$ cat src/rtl/anfsqrt_seqctl.sv
// anfsqrt_seqctl: fixed-latency sequential integer square root, one root bit per clock
module anfsqrt_seqctl #(
  parameter int WIDTH = 32
) (
  input  logic                clk,
  input  logic                rst,
  input  logic                in_valid,
  output logic                in_ready,
  input  logic [WIDTH-1:0]    in_rad,
  output logic                out_valid,
  input  logic                out_ready,
  output logic [WIDTH/2-1:0]  out_root,
  output logic [WIDTH/2:0]    out_rem,
  output logic                busy
);
  localparam int RW = WIDTH / 2;
  localparam int IW = (RW > 1) ? $clog2(RW) : 1;
  typedef enum logic [1:0] {IDLE, RUN, DONE} state_t;
  state_t           state_q;
  logic [WIDTH-1:0] rad_q;
  logic [RW-1:0]    res_q;
  logic [IW-1:0]    idx_q;
  logic [RW-1:0]    root_q;
  logic [RW:0]      rem_q;
  logic [RW-1:0]    att;
  logic [RW-1:0]    res_d;
  logic [WIDTH-1:0] sq;
  logic [WIDTH-1:0] rem_d;
  assign in_ready  = (state_q == IDLE);
  assign out_valid = (state_q == DONE);
  assign busy      = (state_q == RUN);
  assign out_root  = root_q;
  assign out_rem   = rem_q;
  // trial bit for this step; att < 2^RW so its square never overflows WIDTH bits
  always_comb begin
    att   = res_q | (RW'(1) << idx_q);
    sq    = WIDTH'(att) * WIDTH'(att);
    res_d = (sq <= rad_q) ? att : res_q;
    rem_d = rad_q - WIDTH'(res_d) * WIDTH'(res_d);
  end
  // control FSM and iteration registers; result registered on the last step
  always_ff @(posedge clk or posedge rst) begin
    if (rst) begin
      state_q <= IDLE;
      rad_q   <= '0;
      res_q   <= '0;
      idx_q   <= '0;
      root_q  <= '0;
      rem_q   <= '0;
    end else begin
      case (state_q)
        IDLE: if (in_valid) begin
          rad_q   <= in_rad;
          res_q   <= '0;
          idx_q   <= IW'(RW - 1);
          state_q <= RUN;
        end
        RUN: begin
          res_q <= res_d;
          if (idx_q == '0) begin
            state_q <= DONE;
            root_q  <= res_d;
            rem_q   <= rem_d[RW:0];
          end else begin
            idx_q <= idx_q - IW'(1);
          end
        end
        DONE: if (out_ready) state_q <= IDLE;
        default: state_q <= IDLE;
      endcase
    end
  end
endmodule

$ cat config.mk
export PLATFORM = ihp-sg13g2
export DESIGN_NAME = anfsqrt_seqctl
export DESIGN_NICKNAME = d
export VERILOG_FILES = /design/src/rtl/anfsqrt_seqctl.sv
export SDC_FILE = /design/constraint.sdc
export NUM_CORES = 1
export LEC_CHECK = 0
export BUFFER_PORTS_ARGS = -buffer_cell sg13g2_buf_1
export CELL_PAD_IN_SITES_DETAIL_PLACEMENT = 0
export CELL_PAD_IN_SITES_GLOBAL_PLACEMENT = 1
export CORE_UTILIZATION = 30
export DETAILED_ROUTE_END_ITERATION = 10
export PLACE_DENSITY_LB_ADDON = 0.1
export SLEW_MARGIN = 15
export SYNTH_ARGS = -nofsm -noshare
export SYNTH_HDL_FRONTEND = slang
export SYNTH_SLANG_ARGS = --single-unit
$ cat constraint.sdc
create_clock -name clk -period 6.4 [get_ports clk]
set_input_delay 0.96 -clock clk [delete_from_list [all_inputs] [get_ports clk]]
set_output_delay 0.96 -clock clk [all_outputs]
set_load 0.02 [all_outputs]
==> impl_summary.txt, run 1 <==
----------------------------------------------------
[Run status]
  Run status ... finished, violations left
  Failing checks ... fanout limit, setup timing

[Layout]
  Post-route design area ... between 60,000 and 70,000 um^2
  Leading cell type in the layout, fill and taps excluded ... sg13g2_buf_1
  Leading cell types in the layout, fill and taps excluded ... sg13g2_buf_1 (1,881), sg13g2_o21ai_1 (448), sg13g2_nand2_1 (411)
  Post-Route Utilization ... around two fifths
  Area overhead of the layout relative to synthesis ... 29.7%
  Number of filler instances in the final layout ... approximately 11,000
  Fraction of layout cells with a size suffix above 1 ... between 10% and 20%
  Final-stage net count ... ~6,000

[Synthesis]
  Net Count, Synth ... roughly 4,400
  Average cell area after synthesis ... ~11 um^2
  Proportion of synthesized chip area in sequential cells ... roughly 9%
  Prevailing post-synth register cell ... sg13g2_dfrbpq_1
  Count of cell types in the netlist ... 41
  Synthesized netlist cell count ... ~4,300
  Synthesized cell area ... approximately 48,000 um^2
  Number of warnings issued by yosys ... 1
  Count of state elements after synthesis ... 87

[Setup path]
  Critical path's slowest cell ... sg13g2_a221oi_1
  Cell mode on critical path ... sg13g2_buf_1
  Startpoint type of the worst setup path ... flop
  Worst EP arrival ... roughly 8.1 ns
  Required time at the worst-slack endpoint ... 6.50 ns
  Crit path kind ... flop to flop
  Element type at the critical path end ... flop
  Worst-path fanout max ... 8
  Slowest Stage Delay on Critical Path ... 0.27 ns

[Clock network]
  Clock Sink Count ... 87
  Post-CTS Hold Fix Bufs ... 0
  Root Buffer Master ... sg13g2_buf_16
  Clock slew seen by the registers of the worst setup and hold paths ... roughly 0.030 ns
  Clock insertion delay at the later pin of the skew report ... 0.24 ns
  CTS Buf Count ... 17
  Htree depth ... 4
  Number of buffers between clock root and the deepest sink ... 2
  CTS tree ... done

[Timing]
  Clock skew after layout ... between 0.01 and 0.015 ns
  Fin. Hold Viols ... 0
  Number of max-fanout violations in the final report ... 1
  Final hold slack ... 0.276 ns
  Crit path time final ... approximately 8 ns
  Timing-limited maximum frequency ... 125 MHz
  Smallest setup slack after layout ... -1.59 ns
  Post-route fraction of the period consumed by the critical path ... 125%
  Measured slew at the worst slew-check pin ... 0.509 ns
  Max transition margin ... between 70% and 80%
  Final total negative setup slack ... -11.02 ns
  Unrepaired setup endpoints after global routing ... yes
  Fin. max-slew vios ... 0
  Total setup violations reported at the end of the flow ... 13

[Detailed routing]
  Detailed-route DRC error count ... 0
  Total length of routed wires ... around 160 mm
  Via count ... ~35,000
  Router iterations before antenna repair ... 5
  Post-DR wirelength/cell ... 26.8 um
  Post-detailed-route via-to-cell ratio ... 5.84
  Antenna Nets Post-Route ... 0
  Initial detailed-routing violation count ... roughly 2,000

[Floorplan]
  Overall die area ... around 190,000 um^2
  Die height ... between 400 and 500 um
  Floorplan row count ... ~110
  Core Region ... about 160,000 um^2
  Effective utilization at floorplan ... a little under a third
  Number of tap cells inserted ... 0
  Number of top-level pins ... about 70
  Width of the chip ... 436 um

[Global routing]
  Maximum number of pins on one net before global-route repair ... 17
  GR Overflow Total ... 0
  First-pass GRT wire length ... 241 mm
  Overall fraction of global-route tracks in use ... 10.8%
  Vias in the first global route ... 34,300
  Number of antenna violations at the first check in global routing ... 3

[Place]
  Final HPWL DP ... between 100 and 150 mm
  Final Wtd Congestion ... roughly 0.53
  Port-buffer cells ... about 70
  Placed instance area ... between 50,000 and 60,000 um^2

[Worst hold path]
  Min-Delay Path Class ... flop to flop

[Job]
  Max-cap violations ... 0

----------------------------------------------------
==> layer usage <==
layer   track usage, %  routed length (um)  up-vias
Metal1               -                   -    18300
Metal3            17.5               71600      887
Metal2            26.2               83800    16200
Metal4           0.330                7060       15
Metal5               0                  81        -
==> final cells by class <==
| cell class | count | area [um^2] | share of cell area (%) |
|---|---|---|---|
| inverters | 113 | 633 | 1.01 |
| repair buffers | 2342 | 19800 | 31.6 |
| diodes | 1 | 5.44 | 0.00868 |
| clock buffers | 17 | 771 | 1.23 |
| multi-input cells | 3496 | 37200 | 59.3 |
| clock inverters | 9 | 49.0 | 0.0781 |
| flip-flops and latches | 87 | 4270 | 6.81 |
==> kinds of logic (layout without fill, tap and decap cells) <==
group / count (synthesis) / count (layout) / synth area share (%)
muxes: 98 / 98 / 3.68
DFF: 87 / 87 / 8.82
and+or+nand+nor: 1736 / 1736 / 32.2
AOI/OAI and AO/OA: 1165 / 1165 / 25.0
other: 0 / 1 / 0
xor gates and xnor gates: 497 / 497 / 14.9
buffers and inverters: 754 / 2481 / 15.3
==> worst paths after layout <==
| path | from | end | slack [ns] | depth (start not counted) |
|---|---|---|---|---|
| worst max-delay path | idx_q[1]$_DFFE_PP0P_ | out_rem[16]$_DFFE_PP0P_ | -1.59 | 65 |
| worst min-delay path | out_rem[10]$_DFFE_PP0P_ | out_rem[10]$_DFFE_PP0P_ | 0.28 | 2 |
| worst max register to register | idx_q[1]$_DFFE_PP0P_ | out_rem[16]$_DFFE_PP0P_ | -1.59 | 65 |
| worst min register to register | out_rem[10]$_DFFE_PP0P_ | out_rem[10]$_DFFE_PP0P_ | 0.28 | 2 |
| max in group asynchronous | rst | out_rem[9]$_DFFE_PP0P_ | 4.11 | 6 |
| min in group asynchronous | rst | rad_q[22]$_DFFE_PP0P_ | 1.07 | 2 |
==> through the flow <==
step                setup WS [ns]  std cells
floorplan                  -0.614       4337
global placement            -1.80       5849
detailed placement          -1.86       5849
CTS                         -1.39       6019
global route                -2.18       6065
finish                      -1.59       6065
==> state kept, by name, summed over array words and instances (netlist names) <==
signal,cells
rad_q,32
out_rem,17
out_root,16
res_q,16
idx_q,4
state_q,2
==> synthesized netlist by cell type, types with 98 or more instances <==
cell type | n | share of area (%)
sg13g2_nand2_1 | 429 | 6.4
sg13g2_mux2_1 | 98 | 3.7
sg13g2_a21oi_1 | 299 | 5.6
sg13g2_a21o_1 | 152 | 4.0
sg13g2_a22oi_1 | 127 | 2.9
sg13g2_buf_2 | 170 | 3.2
sg13g2_o21ai_1 | 448 | 8.4
sg13g2_buf_1 | 309 | 4.6
sg13g2_nand3_1 | 140 | 2.6
sg13g2_xor2_1 | 114 | 3.4
sg13g2_nor2_1 | 348 | 5.2
sg13g2_nor3_1 | 108 | 2.0
sg13g2_inv_1 | 106 | 1.2
sg13g2_a221oi_1 | 125 | 3.8
sg13g2_and2_1 | 139 | 2.6
sg13g2_buf_4 | 99 | 3.0
sg13g2_xnor2_1 | 383 | 12
==> worst max-delay path, delay by kind of cell, from the launching register on <==
family / cells / cell delay, ns
multiplexers: 1 / 0.14
AO/OA/AOI/OAI: 19 / 2.43
AND/OR/NAND/NOR: 13 / 1.48
XOR/XNOR: 10 / 1.41
flip-flops: 1 / 0.22
buffers and inverters: 22 / 2.14
==> what timing repair did <==
| action | in CTS | in global routing |
|---|---|---|
| resized for setup | 126 | 62 |
| endpoints found under the setup margin | 14 | 14 |
| setup buffers | 150 | 55 |
| pin swaps | 142 | 144 |
Power of run 1 is left out: the tool's default activity adds up to more than one toggle a clock period on the data nets, which glitch-free logic cannot reach.
==> run 2, diff against run 1 <==
--- a/config.mk
+++ b/config.mk
@@ -8,6 +8,7 @@
 export BUFFER_PORTS_ARGS = -buffer_cell sg13g2_buf_1
 export CELL_PAD_IN_SITES_DETAIL_PLACEMENT = 0
 export CELL_PAD_IN_SITES_GLOBAL_PLACEMENT = 1
+export CORE_ASPECT_RATIO = 0.9
 export CORE_UTILIZATION = 30
 export DETAILED_ROUTE_END_ITERATION = 10
 export PLACE_DENSITY_LB_ADDON = 0.1
==> run 2 against run 1 <==
  * The run still ends with fanout limit, setup timing unresolved
  * Hold slack improved by 0.00066 ns
  * Maximum frequency is 2.1% higher
  * Register-to-register slack improved by 0.16 ns
  * Non-clock buffer count is 92 higher
  * Utilization rose by 0.57 points
  * Clock-buffer cell count unchanged
  * Design area rose by 1.9%
  * Cell count is 1.5% higher
  * Sequential cell count is the same
  * Critical path depth is 2 higher
  * Sequential share of layout area down 0.13 points
  * Via count grew 0.54%
  * Largest cell class unchanged
  * Highest routed layer unchanged
==> impl_summary.txt, run 2 (synthesized netlist as in run 1, its figures left out) <==
----------------------------------------------------
[Run status]
  Run status ... finished, violations left
  Failing checks ... fanout limit, setup timing

[Clock network]
  Root Buffer Master ... sg13g2_buf_16
  Post-CTS Hold Fix Bufs ... 0 (unchanged)
  Clock Sink Count ... 87 (unchanged)
  Clock insertion delay at the later pin of the skew report ... 0.26 ns (+0.02 ns)
  CTS Buf Count ... 17 (unchanged)
  CTS tree ... done
  Clock slew seen by the registers of the worst setup and hold paths ... 0.03 ns (about the same)
  Htree depth ... 4 (unchanged)
  Number of buffers between clock root and the deepest sink ... 2 (unchanged)

[Detailed routing]
  Router iterations before antenna repair ... 5 (unchanged)
  Post-DR wirelength/cell ... 26.9 um (+0.50%)
  Detailed-route DRC error count ... 0 (unchanged)
  Initial detailed-routing violation count ... 2,136 (+9.4%)
  Post-detailed-route via-to-cell ratio ... 5.79 (-0.95%)
  Total length of routed wires ... 166 mm (+2.0%)
  Via count ... 35,600 (+0.54%)
  Antenna Nets Post-Route ... 0 (unchanged)

[Layout]
  Fraction of layout cells with a size suffix above 1 ... 12.0% (+1.5 points)
  Post-route design area ... 63,900 um^2 (+1.9%)
  Number of standard cells in the layout, taps in and fillers out ... 6,156 (+1.5%)
  Number of filler instances in the final layout ... 11,000 (-0.24%)
  Leading cell types in the layout, fill and taps excluded ... sg13g2_buf_1 (1,926), sg13g2_o21ai_1 (448), sg13g2_nand2_1 (404)
  Leading cell type in the layout, fill and taps excluded ... sg13g2_buf_1
  Top register by number of flip-flops ... rad_q
  Final-stage net count ... 6,185 (+1.5%)
  Area overhead of the layout relative to synthesis ... 32.2%
  Number of flip-flops in the largest register ... 32 (unchanged)
  Area used by multi-input combinational logic ... 37,500 um^2 (+0.78%)
  Area of all sequential standard cells ... 4270 um^2 (about the same)
  Count of inserted antenna diode cells ... 0 (-1)

[Global routing]
  Maximum number of pins on one net before global-route repair ... 17 (unchanged)
  Grt Metal4 use ... 0.292% (-0.037 points)
  Number of antenna violations at the first check in global routing ... 0 (-3)
  Metal2 Track Usage GR ... 25.2% (-1.1 points)
  Vias in the first global route ... 34,900 (+1.9%)
  Overall fraction of global-route tracks in use ... 11.0% (+0.16 points)
  First-pass GRT wire length ... 243 mm (+1.0%)
  Metal3 GRT Util ... 18.9% (+1.4 points)
  Layer with the highest usage ... Metal2
  GR Overflow Total ... 0 (unchanged)

[Setup path]
  Cell mode on critical path ... sg13g2_buf_1
  Required time at the worst-slack endpoint ... 6.53 ns (+0.03 ns)
  Slowest Stage Delay on Critical Path ... 0.27 ns (about the same)
  Critical Path Sink ... out_rem[16]$_DFFE_PP0P_
  Startpoint type of the worst setup path ... flop
  Critical path startpoint ... idx_q[0]$_DFFE_PP0P_
  Worst path depth ... 67 (+3.1%)
  Crit path kind ... flop to flop
  Worst-path fanout max ... 8 (unchanged)
  Register-to-register setup slack ... -1.43 ns (+0.16 ns)
  Element type at the critical path end ... flop
  Sum of buffers and inverters on the critical path ... 25 (+14%)
  Worst EP arrival ... 7.95 ns (-0.14 ns)
  R2R Path Start ... idx_q[0]$_DFFE_PP0P_
  R2R cell count ... 67 (+3.1%)
  Worst r2r dst ... out_rem[16]$_DFFE_PP0P_
  CP delay by family, top ... compound AO/OA/AOI/OAI gates
  Critical path's slowest cell ... sg13g2_dfrbpq_2

[Timing]
  Final hold slack ... 0.277 ns (+0.000663 ns)
  Fin. Hold Viols ... 0 (unchanged)
  Post-route fraction of the period consumed by the critical path ... 122% (-2.6 points)
  Number of max-fanout violations in the final report ... 1 (unchanged)
  Timing-limited maximum frequency ... 128 MHz (+2.1%)
  Measured slew at the worst slew-check pin ... 0.470 ns (-0.0387 ns)
  Total setup violations reported at the end of the flow ... 14 (+1)
  Clock skew after layout ... 0.0276 ns (+0.0139 ns)
  Unrepaired setup endpoints after global routing ... yes
  Crit path time final ... 7.83 ns (-0.164 ns)
  Max transition margin ... 81.3% (+1.5 points)
  Smallest setup slack after layout ... -1.43 ns (+0.164 ns)
  Fin. max-slew vios ... 0 (unchanged)
  Final total negative setup slack ... -10.60 ns (+0.419 ns)

[Place]
  Placed instance area ... 59,600 um^2 (+0.11%)
  Port-buffer cells ... 71 (unchanged)
  Final HPWL DP ... 142 mm (+0.93%)
  Number of placed cells counting well taps ... 5,849 (unchanged)
  Final Wtd Congestion ... 0.545 (+3.8%)

[Job]
  Max-cap violations ... 0 (unchanged)

[Floorplan]
  Effective utilization at floorplan ... 30.2% (-0.15 points)
  Overall die area ... 191,000 um^2 (about the same)
  Floorplan row count ... 100 (-4.8%)
  Number of tap cells inserted ... 0 (unchanged)
  Number of top-level pins ... 72 (unchanged)
  Width of the chip ... 458 um (+5.0%)
  Die height ... 416 um (-4.7%)
  Core Region ... 160,000 um^2 (+0.48%)

[Worst hold path]
  Min-Delay Path Class ... flop to flop

----------------------------------------------------
-- run 2: cell type report --
| cell class | instances | area share, % |
|---|---|---|
| clock buffer | 17 | 1.21 |
| clock inverter | 9 | 0.0767 |
| inverter | 113 | 0.988 |
| multi-input combinational | 3496 | 58.6 |
| sequential | 87 | 6.68 |
| timing repair buffer | 2434 | 32.4 |
-- run 2: timing repair --
| action | in CTS | in global routing |
|---|---|---|
| pin swaps | 121 | 241 |
| resized for setup | 75 | 174 |
| setup endpoints to repair | 14 | 14 |
| setup buffers | 144 | 145 |
-- run 2: how the worst min path moves through the flow --
stage / cells after the start / slack, ns / end / startpoint
after global routing: 2 / 0.29 / out_root[0]$_DFFE_PP0P_ / out_root[0]$_DFFE_PP0P_
after CTS: 2 / 0.28 / out_rem[16]$_DFFE_PP0P_ / out_rem[16]$_DFFE_PP0P_
final: 2 / 0.28 / out_root[2]$_DFFE_PP0P_ / out_root[2]$_DFFE_PP0P_
after floorplan: 1 / 0.31 / rad_q[17]$_DFFE_PP0P_ / rad_q[17]$_DFFE_PP0P_
after global placement: 2 / 0.27 / out_rem[12]$_DFFE_PP0P_ / out_rem[12]$_DFFE_PP0P_
after detailed placement: 2 / 0.27 / out_rem[16]$_DFFE_PP0P_ / out_rem[16]$_DFFE_PP0P_
-- run 2: worst register-to-register path: cells and delay by family (launching register included) --
family / cells / stage delay [ns]
buf+inv: 25 / 2.48
mux: 1 / 0.15
xor+xnor: 3 / 0.43
simple gates: 14 / 1.56
flops: 1 / 0.27
compound gates: 24 / 2.82
-- run 2: through the flow --
| step | setup WS [ns] | utilization (%) |
|---|---|---|
| 2_1_floorplan | -0.614 | - |
| 3_3_place_gp | -1.71 | 37.3 |
| 3_5_place_dp | -1.73 | 37.3 |
| 4_1_cts | -1.38 | 38.7 |
| 5_1_grt | -1.99 | 40.0 |
| 6_report | -1.43 | 40.0 |
-- run 2: layer usage --
metal,vias to the layer above,wire (um)
Metal4,31,6750
Metal2,16200,81400
Metal1,18500,-
Metal5,-,378
Metal3,904,77300
Power of run 2 is left out for the same reason.
==> run 3, diff against run 2 <==
--- a/config.mk
+++ b/config.mk
@@ -10,6 +10,7 @@
 export CELL_PAD_IN_SITES_GLOBAL_PLACEMENT = 1
 export CORE_ASPECT_RATIO = 0.9
 export CORE_UTILIZATION = 30
+export CTS_BUF_LIST = sg13g2_buf_8
 export DETAILED_ROUTE_END_ITERATION = 10
 export PLACE_DENSITY_LB_ADDON = 0.1
 export SLEW_MARGIN = 15
==> run 3 against run 2 <==
  * The flow still finishes with violations (fanout limit, setup timing)
  * Critical endpoint unchanged
  * Sequential share of layout area rose by 0.085 points
  * Non-clock buffer count down 51
  * Maximum frequency up 0.74%
  * Via count fell by 0.32%
  * Sequential cell count is the same
  * Utilization decreased by 0.50 points
  * Largest cell class unchanged
  * Die area unchanged
==> impl_summary.txt, run 3 (synthesized netlist as in run 1, its figures left out) <==
----------------------------------------------------
[Run status]
  Run status ... finished, violations left
  Failing checks ... fanout limit, setup timing

[Timing]
  Post-route fraction of the period consumed by the critical path ... 121% (-0.89 points)
  Final hold slack ... 0.279 ns (+0.00199 ns)
  Timing-limited maximum frequency ... 129 MHz (+0.74%)
  Max transition margin ... 81.7% (+0.43 points)
  Fin. max-slew vios ... 0 (unchanged)
  Unrepaired setup endpoints after global routing ... yes
  Final total negative setup slack ... -8.42 ns (+2.18 ns)
  Fin. Hold Viols ... 0 (unchanged)
  Measured slew at the worst slew-check pin ... 0.459 ns (-0.0109 ns)
  Smallest setup slack after layout ... -1.37 ns (+0.0572 ns)
  Number of max-fanout violations in the final report ... 1 (unchanged)
  Clock skew after layout ... 0.0368 ns (+0.00922 ns)
  Total setup violations reported at the end of the flow ... 12 (-2)
  Crit path time final ... 7.77 ns (-0.0572 ns)

[Floorplan]
  Die height ... 416 um (unchanged)
  Overall die area ... 191,000 um^2 (unchanged)
  Core Region ... 160,000 um^2 (unchanged)
  Width of the chip ... 458 um (unchanged)
  Number of top-level pins ... 72 (unchanged)
  Number of tap cells inserted ... 0 (unchanged)
  Floorplan row count ... 100 (unchanged)
  Effective utilization at floorplan ... 30.2% (unchanged)

[Layout]
  Fraction of layout cells with a size suffix above 1 ... 12.2% (+0.13 points)
  Leading cell type in the layout, fill and taps excluded ... sg13g2_buf_1
  Area used by multi-input combinational logic ... 37,400 um^2 (about the same)
  Number of filler instances in the final layout ... 11,000 (+0.46%)
  Top register by number of flip-flops ... rad_q
  Leading cell types in the layout, fill and taps excluded ... sg13g2_buf_1 (1,875), sg13g2_o21ai_1 (448), sg13g2_nand2_1 (404)
  Number of flip-flops in the largest register ... 32 (unchanged)
  Final-stage net count ... 6,134 (-0.82%)
  Count of inserted antenna diode cells ... 0 (unchanged)
  Area overhead of the layout relative to synthesis ... 30.6%
  Area of all sequential standard cells ... 4270 um^2 (unchanged)

[Clock network]
  CTS tree ... done
  Clock slew seen by the registers of the worst setup and hold paths ... 0.04 ns (about the same)
  Number of buffers between clock root and the deepest sink ... 2 (unchanged)
  Clock Sink Count ... 87 (unchanged)
  Root Buffer Master ... sg13g2_buf_8
  Clock insertion delay at the later pin of the skew report ... 0.30 ns (+0.04 ns)
  Htree depth ... 4 (unchanged)
  CTS Buf Count ... 17 (unchanged)

[Setup path]
  Slowest Stage Delay on Critical Path ... 0.27 ns (about the same)
  Worst-path fanout max ... 8 (unchanged)
  Element type at the critical path end ... flop
  Sum of buffers and inverters on the critical path ... 16 (-36%)
  Critical path's slowest cell ... sg13g2_dfrbpq_2
  Crit path kind ... flop to flop
  Worst EP arrival ... 7.93 ns (-0.02 ns)
  Startpoint type of the worst setup path ... flop
  Cell mode on critical path ... sg13g2_o21ai_1
  CP delay by family, top ... compound AO/OA/AOI/OAI gates
  Required time at the worst-slack endpoint ... 6.56 ns (+0.03 ns)

[Detailed routing]
  Total length of routed wires ... 165 mm (-0.55%)
  Via count ... 35,500 (-0.32%)
  Router iterations before antenna repair ... 5 (unchanged)
  Detailed-route DRC error count ... 0 (unchanged)
  Post-DR wirelength/cell ... 27.0 um (+0.28%)
  Antenna Nets Post-Route ... 0 (unchanged)
  Post-detailed-route via-to-cell ratio ... 5.82 (+0.52%)
  Initial detailed-routing violation count ... 2,011 (-5.9%)

[Global routing]
  Maximum number of pins on one net before global-route repair ... 17 (unchanged)
  GR Overflow Total ... 0 (unchanged)
  Overall fraction of global-route tracks in use ... 10.9% (-0.068 points)
  Vias in the first global route ... 34,700 (-0.59%)
  Number of antenna violations at the first check in global routing ... 1 (+1)
  First-pass GRT wire length ... 242 mm (-0.67%)

[Job]
  Max-cap violations ... 0 (unchanged)

[Place]
  Post-Place Worst Slack ... -1.73 ns (unchanged)
  Final Wtd Congestion ... 0.545 (unchanged)
  Final HPWL DP ... 142 mm (unchanged)
  Port-buffer cells ... 71 (unchanged)

[Worst hold path]
  Min-Delay Path Class ... flop to flop

----------------------------------------------------
==> run 3: final cells by class <==
class,instances,share of cell area (%)
flip-flops and latches,87,6.77
multi-input cells,3496,59.3
inverters,113,1.00
repair buffers,2383,32.2
clock buffers,17,0.635
clock inverters,9,0.0776
==> run 3: what timing repair did <==
| action | 4_1_cts | 5_1_grt |
|---|---|---|
| resized for setup | 39 | 222 |
| hold buffers | 0 | 0 |
| setup buffers | 76 | 164 |
| setup endpoints to repair | 14 | 16 |
| pin swaps | 85 | 273 |
==> run 3: tightest hold or removal path: cells and delay by family, from the launching register on <==
| kind | cells | cell delay [ns] |
|---|---|---|
| flops | 1 | 0.18 |
| simple gates | 1 | 0.03 |
| compound gates | 1 | 0.04 |
==> run 3: metal layers <==
metal / global-route usage, % / wire, um / vias to the layer above
Metal4: 0.275 / 6760 / 30
Metal2: 24.8 / 80400 / 16100
Metal5: 0.0428 / 302 / -
Metal3: 19.0 / 77500 / 905
Metal1: - / - / 18400
==> run 3: worst paths after layout <==
check / start / to / slack [ns] / cells past startpoint
worst max-delay path: idx_q[0]$_DFFE_PP0P_ / out_rem[16]$_DFFE_PP0P_ / -1.37 / 62
min in group asynchronous: rst / out_rem[15]$_DFFE_PP0P_ / 1.20 / 3
worst min register to register: out_root[2]$_DFFE_PP0P_ / out_root[2]$_DFFE_PP0P_ / 0.28 / 2
max in group asynchronous: rst / rad_q[0]$_DFFE_PP0P_ / 4.42 / 6
worst max register to register: idx_q[0]$_DFFE_PP0P_ / out_rem[16]$_DFFE_PP0P_ / -1.37 / 62
worst min-delay path: out_root[2]$_DFFE_PP0P_ / out_root[2]$_DFFE_PP0P_ / 0.28 / 2
==> run 3: stage by stage <==
step | area, um^2 | utilization, % | std cells
final | 63100 | 39.5 | 6105
after global routing | 63100 | 39.5 | 6105
after CTS | 60800 | 38.0 | 5951
after detailed placement | 59600 | 37.3 | 5849
after global placement | 59600 | 37.3 | 5849
after floorplan | 48400 | - | 4337
Power of run 3 is left out for the same reason.
